File: src/rtl/alu_mdu.sv
// alu_mdu: EX-stage datapath ALU with an iterative multiply/divide unit.
// The ALU result is purely combinational. Multiply and divide run one bit per
// cycle in a small FSM and write the HI/LO registers when they finish.
module alu_mdu #(
  parameter int WIDTH = 32,
  parameter int SHW   = $clog2(WIDTH)
) (
  input  logic             clk,
  input  logic             rst_n,
  input  logic [3:0]       aluop,
  input  logic [WIDTH-1:0] a,
  input  logic [WIDTH-1:0] b,
  input  logic             start,
  output logic [WIDTH-1:0] out,
  output logic             zero,
  output logic             oflow,
  output logic             busy,
  output logic             done,
  output logic [WIDTH-1:0] hi,
  output logic [WIDTH-1:0] lo
);

  typedef enum logic [3:0] {
    OP_ADD, OP_OR, OP_SLT, OP_SUB, OP_LUI, OP_AND, OP_XOR, OP_NOR,
    OP_SLTU, OP_SLL, OP_SRL, OP_SRA, OP_MULT, OP_MULTU, OP_DIV, OP_DIVU
  } op_e;

  typedef enum logic [1:0] {S_IDLE, S_RUN, S_FIX} state_e;

  localparam int MSB = WIDTH - 1;

  op_e              op;
  logic [WIDTH-1:0] sum;
  logic [WIDTH:0]   diff;
  logic             ovf_add;
  logic             ovf_sub;
  logic [SHW-1:0]   shamt;

  assign op      = op_e'(aluop);
  assign sum     = a + b;
  assign diff    = {1'b0, a} - {1'b0, b};
  assign ovf_add = (a[MSB] == b[MSB]) && (sum[MSB] != a[MSB]);
  assign ovf_sub = (a[MSB] != b[MSB]) && (diff[MSB] != a[MSB]);
  assign shamt   = a[SHW-1:0];

  // Combinational ALU result; MDU ops leave the pipeline result at zero.
  always_comb begin
    out   = '0;
    oflow = 1'b0;
    case (op)
      OP_ADD:  begin out = sum;              oflow = ovf_add; end
      OP_SUB:  begin out = diff[WIDTH-1:0];  oflow = ovf_sub; end
      OP_OR:   out = a | b;
      OP_AND:  out = a & b;
      OP_XOR:  out = a ^ b;
      OP_NOR:  out = ~(a | b);
      OP_SLT:  out = {{(WIDTH-1){1'b0}}, diff[MSB] ^ ovf_sub};
      OP_SLTU: out = {{(WIDTH-1){1'b0}}, diff[WIDTH]};
      OP_LUI:  out = {b[WIDTH/2-1:0], {(WIDTH/2){1'b0}}};
      OP_SLL:  out = b << shamt;
      OP_SRL:  out = b >> shamt;
      OP_SRA:  out = $signed(b) >>> shamt;
      default: out = '0;
    endcase
  end

  assign zero = (out == '0);

  // MDU datapath: acc holds {partial product, multiplier} for mult and
  // {remainder, dividend/quotient} for div; both start as {0, |a|}.
  state_e             state;
  logic [SHW-1:0]     count;
  logic [2*WIDTH-1:0] acc;
  logic [WIDTH-1:0]   opnd_b;
  logic               is_mult;
  logic               neg_q;
  logic               neg_r;
  logic               div_zero;

  logic               is_mdu_op;
  logic               sign_op;
  logic [WIDTH-1:0]   abs_a;
  logic [WIDTH-1:0]   abs_b;
  logic [WIDTH:0]     mul_sum;
  logic [WIDTH:0]     rem_shift;
  logic [WIDTH:0]     div_diff;
  logic [2*WIDTH-1:0] step_next;
  logic [2*WIDTH-1:0] prod_fix;
  logic [WIDTH-1:0]   quo_fix;
  logic [WIDTH-1:0]   rem_fix;

  assign is_mdu_op = (aluop[3:2] == 2'b11);
  assign sign_op   = (op == OP_MULT) || (op == OP_DIV);
  assign abs_a     = (sign_op && a[MSB]) ? -a : a;
  assign abs_b     = (sign_op && b[MSB]) ? -b : b;

  // One shift-add or restoring shift-subtract step per RUN cycle.
  always_comb begin
    mul_sum   = {1'b0, acc[2*WIDTH-1:WIDTH]} + (acc[0] ? {1'b0, opnd_b} : '0);
    rem_shift = {acc[2*WIDTH-1:WIDTH], acc[WIDTH-1]};
    div_diff  = rem_shift - {1'b0, opnd_b};
    if (is_mult)
      step_next = {mul_sum, acc[WIDTH-1:1]};
    else if (!div_diff[WIDTH])
      step_next = {div_diff[WIDTH-1:0], acc[WIDTH-2:0], 1'b1};
    else
      step_next = {rem_shift[WIDTH-1:0], acc[WIDTH-2:0], 1'b0};
  end

  // Sign correction applied on the FIX edge; divide by zero forces all ones.
  always_comb begin
    prod_fix = neg_q ? -acc : acc;
    quo_fix  = div_zero ? '1 : (neg_q ? -acc[WIDTH-1:0] : acc[WIDTH-1:0]);
    rem_fix  = neg_r ? -acc[2*WIDTH-1:WIDTH] : acc[2*WIDTH-1:WIDTH];
  end

  // MDU control FSM: launch, iterate WIDTH steps, then fix up and publish.
  always_ff @(posedge clk or negedge rst_n) begin
    if (!rst_n) begin
      state    <= S_IDLE;
      busy     <= 1'b0;
      done     <= 1'b0;
      hi       <= '0;
      lo       <= '0;
      count    <= '0;
      acc      <= '0;
      opnd_b   <= '0;
      is_mult  <= 1'b0;
      neg_q    <= 1'b0;
      neg_r    <= 1'b0;
      div_zero <= 1'b0;
    end else begin
      done <= 1'b0;
      case (state)
        S_IDLE: begin
          if (start && is_mdu_op) begin
            state    <= S_RUN;
            busy     <= 1'b1;
            count    <= SHW'(WIDTH - 1);
            acc      <= {{WIDTH{1'b0}}, abs_a};
            opnd_b   <= abs_b;
            is_mult  <= ~aluop[1];
            neg_q    <= sign_op && (a[MSB] ^ b[MSB]);
            neg_r    <= sign_op && a[MSB];
            div_zero <= (b == '0);
          end
        end
        S_RUN: begin
          acc <= step_next;
          if (count == '0)
            state <= S_FIX;
          else
            count <= count - 1'b1;
        end
        S_FIX: begin
          if (is_mult) begin
            {hi, lo} <= prod_fix;
          end else begin
            hi <= rem_fix;
            lo <= quo_fix;
          end
          done  <= 1'b1;
          busy  <= 1'b0;
          state <= S_IDLE;
        end
        default: state <= S_IDLE;
      endcase
    end
  end

endmodule

File: config.mk
export PLATFORM = ihp-sg13g2
export DESIGN_NAME = alu_mdu
export DESIGN_NICKNAME = d
export VERILOG_FILES = /design/src/rtl/alu_mdu.sv
export SDC_FILE = /design/constraint.sdc
export NUM_CORES = 1
export LEC_CHECK = 0
export ABC_AREA = 1
export BUFFER_PORTS_ARGS = -buffer_cell sg13g2_buf_2
export CORE_MARGIN = 24
export CORE_UTILIZATION = 50
export DETAILED_ROUTE_END_ITERATION = 7
export PLACE_DENSITY_LB_ADDON = 0.1
export SLEW_MARGIN = 20
export SYNTH_ARGS = -nofsm -noshare
export SYNTH_HDL_FRONTEND = slang
export SYNTH_SLANG_ARGS = --single-unit
File: constraint.sdc
create_clock -name clk -period 4.5 [get_ports clk]
set_input_delay 0.45 -clock clk [delete_from_list [all_inputs] [get_ports clk]]
set_output_delay 0.45 -clock clk [all_outputs]
set_load 0.03 [all_outputs]
==> summary.md, run 1 <==
| Metric | Value |
|---|---|
| Cts bufs inserted | 49 |
| Synth cell types | 39 |
| Startpoint types | primary input |
| Mapped Nets | 3604 |
| Hold Fails Final Rpt | 0 |
| CTS sink count | 173 |
| Cell depth of the worst hold path | 1 |
| Area of the multi-input gates | 0.0240 mm^2 |
| Placement Setup Slack | 0.115 ns |
| Main synth FF type | dfrbpq_1 |
| Pint | 6.22 mW |
| Critical Path Fanout Max | 8 |
| Routed WL | 112000 um |
| Most used cell, CP | nand2_2 |
| Filler instances | 4876 |
| Site row count | 73 |
| Tmin final | 4.28 ns |
| Mux cell area share after synthesis | 0.0122 |
| Buffers on Ports | 170 |
| Die height | 327 um |
| XOR/XNOR share of the synthesized area | 0.0479 |
| Worst reg2reg setup slack | 0.52 ns |
| Max-fanout violation count | 1 |
| Outcome | finished, violations left |
| Max-cap viol count | 0 |
| R2r worst-path depth | 43 |
| Clk Latency, worst-skew pair | 0.30 ns |
| Final setup vio count | 0 |
| Post-synth top cells | 536 x nand2_1, 419 x nor2_1, 404 x inv_1 |
| Synthesized area per cell | 11.0 um^2 |
| Critical path's top delay family | simple AND/OR/NAND/NOR gates |
| Synthesized area | 0.0388 mm^2 |
| Setup WS post-layout | 0.218 ns |
| Final net count | 3836 |
| Post-detail-place hpwl | 94500 um |
| Total gr overflow | 0 |
| HP Class | flip-flop to flip-flop |
| DR pass1 iterations | 5 |
| Failing checks | fanout limit |
| Slowest cell on the critical path | o21ai_1 |
| Core area | 0.0768 mm^2 |
| Switching pwr | 4.35 mW |
| Worst reg2reg endpoint | acc[51] |
| Maximum vdd ir drop | 0.00908 V |
| Worst EP arrival | 3.83 ns |
| Largest family of logic cells by synthesized area | simple AND/OR/NAND/NOR gates |
| Post-Route Skew | 0.0102 ns |
| Power share of the sequential group | 0.304 |
| Antenna-violating nets left | 0 |
| Clock slew at reported path FFs | 0.02 ns |
| Slew Viols, Final | 0 |
| Final Wtd Congestion | 0.643 |
| Leak | 2370 nW |
| Final Cycle Share | 0.952 |
| Fmax achieved | 234 MHz |
| Seq/Total Area, Yosys | 0.218 |
| GRT Overall Usage | 0.133 |
| Cells after Synth | 3533 |
| Synth Warn # | 1 |
| Launching point of the worst reg2reg path | acc[34] |
| Critical path depth in cells | 39 |
| Synth-to-Final Area Change | 6.53% |
| Layout cell share with drive strength beyond 1 | 0.136 |
| Vias in the first global route | 23841 |
| CP bufs+invs | 2 |
| Diode count | 0 |
| Post-CTS Hold Fix Bufs | 0 |
| PD cells | 256 mW/mm^2 |
| Max Root-Sink Buffers | 3 |
| Slew headroom | 0.817 |
| Routed len/inst | 29.7 um |
| CP startpoint | a[1] |
| Setup Crit Path Kind | primary input to output pin |
| Slew @ Worst Pin | 0.460 ns |
| Num ports | 171 |
| Worst setup path endpoint | zero |
| Die X | 327 um |
| Vias | 24815 |
| Antenna violations before repair | 0 |
| Tap Count | 0 |
| Global-route wire length before repair | 166000 um |
| Die area | 0.107 mm^2 |
| Top cell type's share of synthesized area | 0.218 |
| Top cells by area, synth | dfrbpq_1 22%, nand2_1 10%, a21oi_1 8.8%, nor2_1 7.8%, o21ai_1 6.9% |
| CTS Root Cell | buf_16 |
| Initial Utilization | 0.505 |
| Via/cell ratio | 6.57 |
| Power after layout | 10.6 mW |
| Critical Path RT | 4.05 ns |
| Clock power frac | 0.207 |
| Net Sw Frac | 0.411 |
| Register area | 0.00848 mm^2 |
| Simple-gate share of the synthesized area | 0.341 |
| Crit end category | output pin |
| Residual DRC | 0 |
| Largest net degree at the start of global routing | 17 |
| Initial DRC count | 1830 |
| Comb pwr share | 0.489 |
| CP max stage delay | 0.20 ns |
| CTS tree | done |
| Top-count cell post-synth | nand2_1 |
| Compound-gate portion of the synthesized area | 0.216 |
| Largest area contributor in the netlist | dfrbpq_1 |
| H-tree levels | 5 |
| Yosys reg bits | 173 |
==> final cells by class <==
class,instances,area share
flip-flops and latches,173,0.205
inverters,478,0.0678
multi-input cells,2608,0.581
clock buffers,49,0.0538
repair buffers,455,0.0909
clock inverters,13,0.00171
==> registers in the layout (all words and copies together), names as in the netlist <==
signal / flops
neg_r: 1
opnd_b: 32
busy: 1
neg_q: 1
acc: 64
done: 1
count: 5
lo: 32
hi: 32
is_mult: 1
div_zero: 1
state: 2
==> worst min path at each step <==
stage	startpoint	endpoint	slack (ns)
6_report	count[4]	state[1]	0.26
5_1_grt	count[4]	state[1]	0.27
4_1_cts	count[4]	state[1]	0.26
3_5_place_dp	count[4]	state[1]	0.26
3_3_place_gp	count[4]	state[1]	0.24
2_1_floorplan	count[4]	state[1]	0.24
==> through the flow <==
step                TNS, ns   util  cell area (um^2)  hold slack, ns  std cells
finish                    0  0.538             41300           0.260       3776
detailed placement        0  0.505             38800           0.258       3703
global placement          0  0.505             38800           0.243       3703
CTS                       0  0.535             41100           0.257       3765
floorplan                 0      -             38800           0.235       3533
global route        -0.0666  0.538             41300           0.269       3776
==> per-layer routing <==
layer | up-vias | track usage | routed length (um)
Metal5 | - | 0 | 343
Metal1 | 12075 | - | -
Metal3 | 1224 | 0.224 | 52100
Metal4 | 50 | 0.0200 | 10600
Metal2 | 11466 | 0.296 | 48900
==> power by group through the flow <==
stage | Clock, mW | Sequential [mW] | Combinational (mW)
after detailed placement | 0 | 3.23 | 5.05
final | 2.19 | 3.22 | 5.17
after CTS | 2.20 | 3.22 | 5.08
after global placement | 0 | 3.23 | 4.96
after global routing | 2.27 | 3.27 | 5.75
after floorplan | 0 | 3.00 | 4.52
==> cell usage in the layout, fill, tap and decap left out, drive strengths merged, types with 19 or more instances in the layout <==
master  instances
a221oi         31
a21oi         387
a22oi         129
o21ai         296
nor2          452
nor2b          44
nand4          19
mux2           26
nor3          100
buf           504
a21o           21
nand2         654
inv           491
nand2b         72
nand3         199
dfrbpq        173
xnor2         119
==> cell families after synthesis <==
logic type | Yosys count
AND/OR/NAND/NOR | 1590
XOR/XNOR | 128
buffers and inverters | 752
multiplexers | 26
flip-flops | 173
AO/OA/AOI/OAI | 864
==> timing repair <==
action | CTS | global route
setup endpoints to repair | 0 | 5
resized for setup | 0 | 23
setup buffers | 0 | 11
(Power assumes the default switching activity.)
==> inputs of run 2 (changes only) <==
--- a/config.mk
+++ b/config.mk
@@ -7,7 +7,7 @@
 export LEC_CHECK = 0
 export ABC_AREA = 1
 export BUFFER_PORTS_ARGS = -buffer_cell sg13g2_buf_2
-export CORE_MARGIN = 24
+export CORE_MARGIN = 20
 export CORE_UTILIZATION = 50
 export DETAILED_ROUTE_END_ITERATION = 7
 export PLACE_DENSITY_LB_ADDON = 0.1
==> run 2 against run 1 <==
  * Sequential cell count did not move
  * Non-clock buffer count fell by 8
  * Sequential share of layout area rose by 0.099 points
  * Maximum frequency fell by 0.86%
  * The flow still finishes with violations (fanout limit)
  * Combinational power barely moved
  * Critical path depth fell by 3
  * Routed wire length fell by 1.1%
  * Cell area fell by 0.48%
  * First-iteration DRC count fell by 0.77%
  * Clock skew rose by 0.0040 ns
  * Worst setup slack got worse by 0.037 ns
==> summary.md, run 2 (synthesis gave the netlist of run 1 again) <==
| Metric | Value |
|---|---|
| Area after DPL | 0.0388 mm^2 (about the same) |
| Total gr overflow | 0 (unchanged) |
| PD cells | 258 mW/mm^2 (+0.75%) |
| Global-route wire length before repair | 165000 um (-0.30%) |
| Post-Route Skew | 0.0142 ns (+0.00398 ns) |
| Final Cycle Share | 0.960 (+0.00821) |
| Synth-to-Final Area Change | 6.02% |
| Hold Fails Final Rpt | 0 (unchanged) |
| Tmin final | 4.32 ns (+0.0370 ns) |
| Die area | 0.102 mm^2 (-4.8%) |
| Final Util | 0.543 (+0.00487) |
| Post-detail-place hpwl | 93300 um (-1.2%) |
| Slowest cell on the critical path | nor4_1 |
| CTS sink count | 173 (unchanged) |
| Die X | 319 um (-2.4%) |
| Final net count | 3828 (-0.21%) |
| Switching pwr | 4.38 mW (+0.76%) |
| Routed WL | 111000 um (-1.1%) |
| Net Sw Frac | 0.413 (+0.00203) |
| Vias | 24669 (-0.59%) |
| Slew headroom | 0.786 (-0.0311) |
| Clock slew at reported path FFs | 0.02 ns (about the same) |
| Power after layout | 10.6 mW (+0.26%) |
| Fmax achieved | 232 MHz (-0.86%) |
| Most used cell, CP | nor2_1 |
| Initial Utilization | 0.512 (+0.00702) |
| Vias in the first global route | 23632 (-0.88%) |
| Largest net degree at the start of global routing | 17 (unchanged) |
| Cell area after layout | 0.0411 mm^2 (-0.48%) |
| Antenna violations before repair | 0 (unchanged) |
| Residual DRC | 0 (unchanged) |
| Critical path's top delay family | simple AND/OR/NAND/NOR gates |
| Most frequent cells in the layout | 535 x nand2_1, 419 x nor2_1, 417 x inv_1 |
| Maximum vdd ir drop | 0.0143 V (+57%) |
| Antenna-violating nets left | 0 (unchanged) |
| Diode count | 0 (unchanged) |
| Core area | 0.0758 mm^2 (-1.4%) |
| Final Wtd Congestion | 0.632 (-1.7%) |
| Startpoint types | primary input |
| Num ports | 171 (unchanged) |
| Crit end category | output pin |
| RSZ-0062 raised after global routing | true |
| Slew @ Worst Pin | 0.538 ns (+0.0781 ns) |
| Pint | 6.22 mW (about the same) |
| Max reg flops | 64 (unchanged) |
| Initial DRC count | 1816 (-0.77%) |
| Tap Count | 0 (unchanged) |
| Failing checks | fanout limit |
| Max-fanout violation count | 1 (unchanged) |
| Site row count | 72 (-1.4%) |
| Power share of the sequential group | 0.304 (about the same) |
| Die height | 319 um (-2.4%) |
| Max Root-Sink Buffers | 3 (unchanged) |
| Comb pwr share | 0.489 (about the same) |
| Critical Path Fanout Max | 8 (unchanged) |
| Outcome | finished, violations left |
| DR pass1 iterations | 5 (unchanged) |
| Max-cap viol count | 0 (unchanged) |
| Routed len/inst | 29.4 um (-0.87%) |
| Buffers on Ports | 170 (unchanged) |
| Leak | 2320 nW (-2.0%) |
| HP Class | flip-flop to flip-flop |
| Cts bufs inserted | 49 (unchanged) |
| H-tree levels | 5 (unchanged) |
| Most flops, register | acc |
| Layout cell share with drive strength beyond 1 | 0.131 (-0.00555) |
| GRT Overall Usage | 0.138 (+0.00547) |
| Worst EP arrival | 3.87 ns (+0.04 ns) |
| CTS Root Cell | buf_16 |
| Critical Path RT | 4.05 ns (about the same) |
| Tightest hold margin | 0.249 ns (-0.0111 ns) |
| Most common cell after layout, fill and taps aside | nand2_1 |
| Slew Viols, Final | 0 (unchanged) |
| CTS tree | done |
| Final setup vio count | 0 (unchanged) |
| Clock power frac | 0.208 (about the same) |
| Final TNS setup | 0 ns (unchanged) |
| Setup Crit Path Kind | primary input to output pin |
| CP bufs+invs | 6 (+4) |
| CP max stage delay | 0.18 ns (-0.02 ns) |
| Clk Latency, worst-skew pair | 0.30 ns (about the same) |
| Via/cell ratio | 6.55 (-0.38%) |
-- run 2: cell types whose count changed in the layout (fill, tap and decap cells not counted), moves of 2 or more --
cell and delta:
a21oi_1 +3, nor4_2 -2, nand2_2 -4, nor4_1 +2, nor2b_2 -2, nor3_1 +2
buf_8 -3, nor2b_1 +2, nor3_2 -2, buf_2 -5, nand2_1 +4, a21oi_2 -3
-- run 2: metrics by stage --
stage / setup slack, ns / instances
global route: -0.0173 / 3768
detailed placement: 0.203 / 3705
global placement: 0.218 / 3705
CTS: 0.194 / 3767
floorplan: 0.683 / 3533
finish: 0.181 / 3768
-- run 2: layer usage --
layer   vias up  part of all wire  routed length, um  global-route usage
Metal1    12057                 -                  -                   -
Metal2    11403              0.44              48500               0.313
Metal3     1167              0.46              51000               0.231
Metal4       42             0.099              10900              0.0200
Metal5        -            0.0034                377                   0
-- run 2: final cells by class --
| class | count | area, um^2 |
|---|---|---|
| Timing Repair Buffer | 447 | 3630 |
| Fill cell | 4761 | 34600 |
| Clock inverter | 13 | 70.8 |
| Inverter | 478 | 2810 |
| Multi-Input combinational cell | 2608 | 23900 |
| Clock buffer | 49 | 2220 |
| Sequential cell | 173 | 8480 |
-- run 2: path summary, 6_finish.rpt --
path / cells past startpoint / from / endpoint / slack, ns
worst max-delay path: 36 / a[0] / zero / 0.18
worst min-delay path: 1 / count[4] / state[1] / 0.25
worst max register to register: 43 / acc[34] / acc[43] / 0.54
worst min register to register: 1 / count[4] / state[1] / 0.25
max in group asynchronous: 6 / rst_n / opnd_b[18] / 2.93
min in group asynchronous: 2 / rst_n / acc[13] / 0.58
-- run 2: what timing repair did --
item,in CTS,in global routing
hold buffers,0,0
resized for setup,0,7
endpoints found under the setup margin,0,11
setup buffers,0,1
-- run 2: power by group through the flow --
stage / clock [mW] / combinational, mW / sequential, mW
CTS: 2.21 / 5.09 / 3.22
global placement: 0 / 4.96 / 3.23
finish: 2.20 / 5.18 / 3.22
detailed placement: 0 / 5.07 / 3.23
floorplan: 0 / 4.52 / 3.00
global route: 2.28 / 5.78 / 3.28
==> inputs of run 3 (changes only) <==
--- a/config.mk
+++ b/config.mk
@@ -11,6 +11,7 @@
 export CORE_UTILIZATION = 50
 export DETAILED_ROUTE_END_ITERATION = 7
 export PLACE_DENSITY_LB_ADDON = 0.1
+export RECOVER_POWER = 50
 export SLEW_MARGIN = 20
 export SYNTH_ARGS = -nofsm -noshare
 export SYNTH_HDL_FRONTEND = slang
==> run 3 against run 2 <==
  * The flow still finishes with violations (fanout limit)
  * Sequential cell count did not move
  * Global-route usage unchanged
  * Register-to-register slack about the same
  * Combinational power hardly changed
  * Sequential share of layout area increased by 0.061 points
  * Hold slack better by 0.0011 ns
  * Clock power is essentially flat
  * Non-clock buffer count unchanged
  * Clock-buffer cell count unchanged
  * Critical path type unchanged
  * Largest cell class unchanged
  * Highest routed layer unchanged
==> summary.md, run 3 (synthesis gave the netlist of run 1 again) <==
| Metric | Value |
|---|---|
| Max Root-Sink Buffers | 3 (unchanged) |
| Failing checks | fanout limit |
| Final net count | 3828 (unchanged) |
| Most used cell, CP | nor2_1 |
| Startpoint types | primary input |
| Die X | 319 um (unchanged) |
| CP max stage delay | 0.21 ns (+0.03 ns) |
| Cell depth of the worst hold path | 1 (unchanged) |
| Most common cell after layout, fill and taps aside | nand2_1 |
| Hold Fails Final Rpt | 0 (unchanged) |
| Post-detail-place hpwl | 93300 um (unchanged) |
| Routed WL | 111000 um (-0.17%) |
| R2r worst-path depth | 43 (unchanged) |
| Hold EP | state[1] |
| Final TNS setup | 0 ns (unchanged) |
| Switching pwr | 4.38 mW (about the same) |
| CTS Root Cell | buf_16 |
| Antenna violations before repair | 0 (unchanged) |
| Synth-to-Final Area Change | 5.70% |
| Initial DRC count | 1899 (+4.6%) |
| Crit end category | output pin |
| Antenna-violating nets left | 0 (unchanged) |
| Site row count | 72 (unchanged) |
| PD cells | 258 mW/mm^2 (+0.24%) |
| Buffers on Ports | 170 (unchanged) |
| Comb pwr share | 0.488 (about the same) |
| Launching point of the worst reg2reg path | acc[34] |
| Pint | 6.22 mW (about the same) |
| Slew @ Worst Pin | 0.531 ns (-0.00683 ns) |
| Power share of the sequential group | 0.304 (about the same) |
| Fmax achieved | 232 MHz (about the same) |
| Diode count | 0 (unchanged) |
| Worst EP arrival | 3.87 ns (about the same) |
| Total gr overflow | 0 (unchanged) |
| Max-fanout violation count | 1 (unchanged) |
| Cell area after layout | 0.0410 mm^2 (-0.30%) |
| Die area | 0.102 mm^2 (unchanged) |
| Initial Utilization | 0.512 (unchanged) |
| Worst reg2reg setup slack | 0.55 ns (about the same) |
| Clk Latency, worst-skew pair | 0.30 ns (about the same) |
| Final setup vio count | 0 (unchanged) |
| Setup Crit Path Kind | primary input to output pin |
| Clock slew at reported path FFs | 0.02 ns (about the same) |
| Cts bufs inserted | 49 (unchanged) |
| Residual DRC | 0 (unchanged) |
| DR pass1 iterations | 5 (unchanged) |
| RSZ-0062 raised after global routing | true |
| Final Wtd Congestion | 0.632 (unchanged) |
| Core area | 0.0758 mm^2 (unchanged) |
| Net Sw Frac | 0.413 (about the same) |
| Critical Path RT | 4.05 ns (about the same) |
| Slew Viols, Final | 0 (unchanged) |
| Min-delay src | count[4] |
| Tmin final | 4.32 ns (+0.000528 ns) |
| Largest net degree at the start of global routing | 17 (unchanged) |
| Tap Count | 0 (unchanged) |
| CTS tree | done |
| Vias in the first global route | 23632 (unchanged) |
| Area after DPL | 0.0388 mm^2 (unchanged) |
| Most flops, register | acc |
| Max-cap viol count | 0 (unchanged) |
| Worst reg2reg endpoint | acc[43] |
| Slew headroom | 0.788 (+0.00272) |
| GRT Overall Usage | 0.138 (unchanged) |
| Layout cell share with drive strength beyond 1 | 0.113 (-0.0178) |
| Post-Route Skew | 0.0140 ns (-0.000161 ns) |
| Num ports | 171 (unchanged) |
| Slowest cell on the critical path | inv_1 |
| Vias | 24708 (+0.16%) |
| Outcome | finished, violations left |
| Critical Path Fanout Max | 8 (unchanged) |
| Routed len/inst | 29.4 um (-0.17%) |
| Most frequent cells in the layout | 535 x nand2_1, 419 x nor2_1, 417 x inv_1 |
| HP Class | flip-flop to flip-flop |
| Maximum vdd ir drop | 0.0143 V (+0.43%) |
| Global-route wire length before repair | 165000 um (unchanged) |
| Die height | 319 um (unchanged) |
| Clock power frac | 0.208 (about the same) |
| H-tree levels | 5 (unchanged) |
| Leak | 2320 nW (about the same) |
| Final Cycle Share | 0.960 (about the same) |
| Max reg flops | 64 (unchanged) |
| CTS sink count | 173 (unchanged) |
| Via/cell ratio | 6.56 (+0.16%) |
==> run 3: what timing repair did <==
action	4_1_cts	5_1_grt
endpoints found under the setup margin	0	11
hold endpoints to repair	0	0
gates resized for setup	0	7
hold buffers	0	0
setup buffers	0	1
==> run 3: worst max-delay path: cells and delay by family <==
family,cells,cell delay (ns)
AO/OA/AOI/OAI,2,0.14
buffers and inverters,6,0.76
AND/OR/NAND/NOR,27,2.50
==> run 3: power by group through the flow <==
stage	clock network, mW	registers, mW	logic (mW)
6_report	2.20	3.22	5.18
5_1_grt	2.28	3.28	5.77
4_1_cts	2.21	3.22	5.09
3_5_place_dp	0	3.23	5.07
3_3_place_gp	0	3.23	4.96
2_1_floorplan	0	3.00	4.52
==> run 3: through the flow <==
stage / utilization / std cells / total power, mW / worst slack (ns) / hold WS [ns]
floorplan: - / 3533 / 7.51 / 0.683 / 0.235
global route: 0.541 / 3768 / 11.3 / -0.0173 / 0.264
global placement: 0.512 / 3705 / 8.19 / 0.218 / 0.241
CTS: 0.543 / 3767 / 10.5 / 0.194 / 0.249
detailed placement: 0.512 / 3705 / 8.30 / 0.203 / 0.242
finish: 0.541 / 3768 / 10.6 / 0.181 / 0.250
==> run 3: worst max path at each step <==
| stage | slack [ns] | to | cells past startpoint | start |
|---|---|---|---|---|
| after floorplan | 0.68 | zero | 33 | a[0] |
| after global placement | 0.22 | zero | 33 | a[0] |
| after detailed placement | 0.20 | zero | 37 | a[0] |
| after CTS | 0.19 | zero | 37 | a[0] |
| after global routing | -0.02 | zero | 46 | a[0] |
| final | 0.18 | zero | 35 | aluop[3] |
==> run 3: area by class of cell <==
cell class                      count  area (um^2)
Fill cell                        4781        34700
Multi-Input combinational cell   2608        23900
Sequential cell                   173         8480
Timing Repair Buffer              447         3510
Inverter                          478         2810
Clock buffer                       49         2220
Clock inverter                     13         70.8
==> run 3: routing by layer <==
layer,GRT usage,routed length [um]
Metal5,0,223
Metal4,0.0200,11000
Metal3,0.231,51100
Metal2,0.313,48200
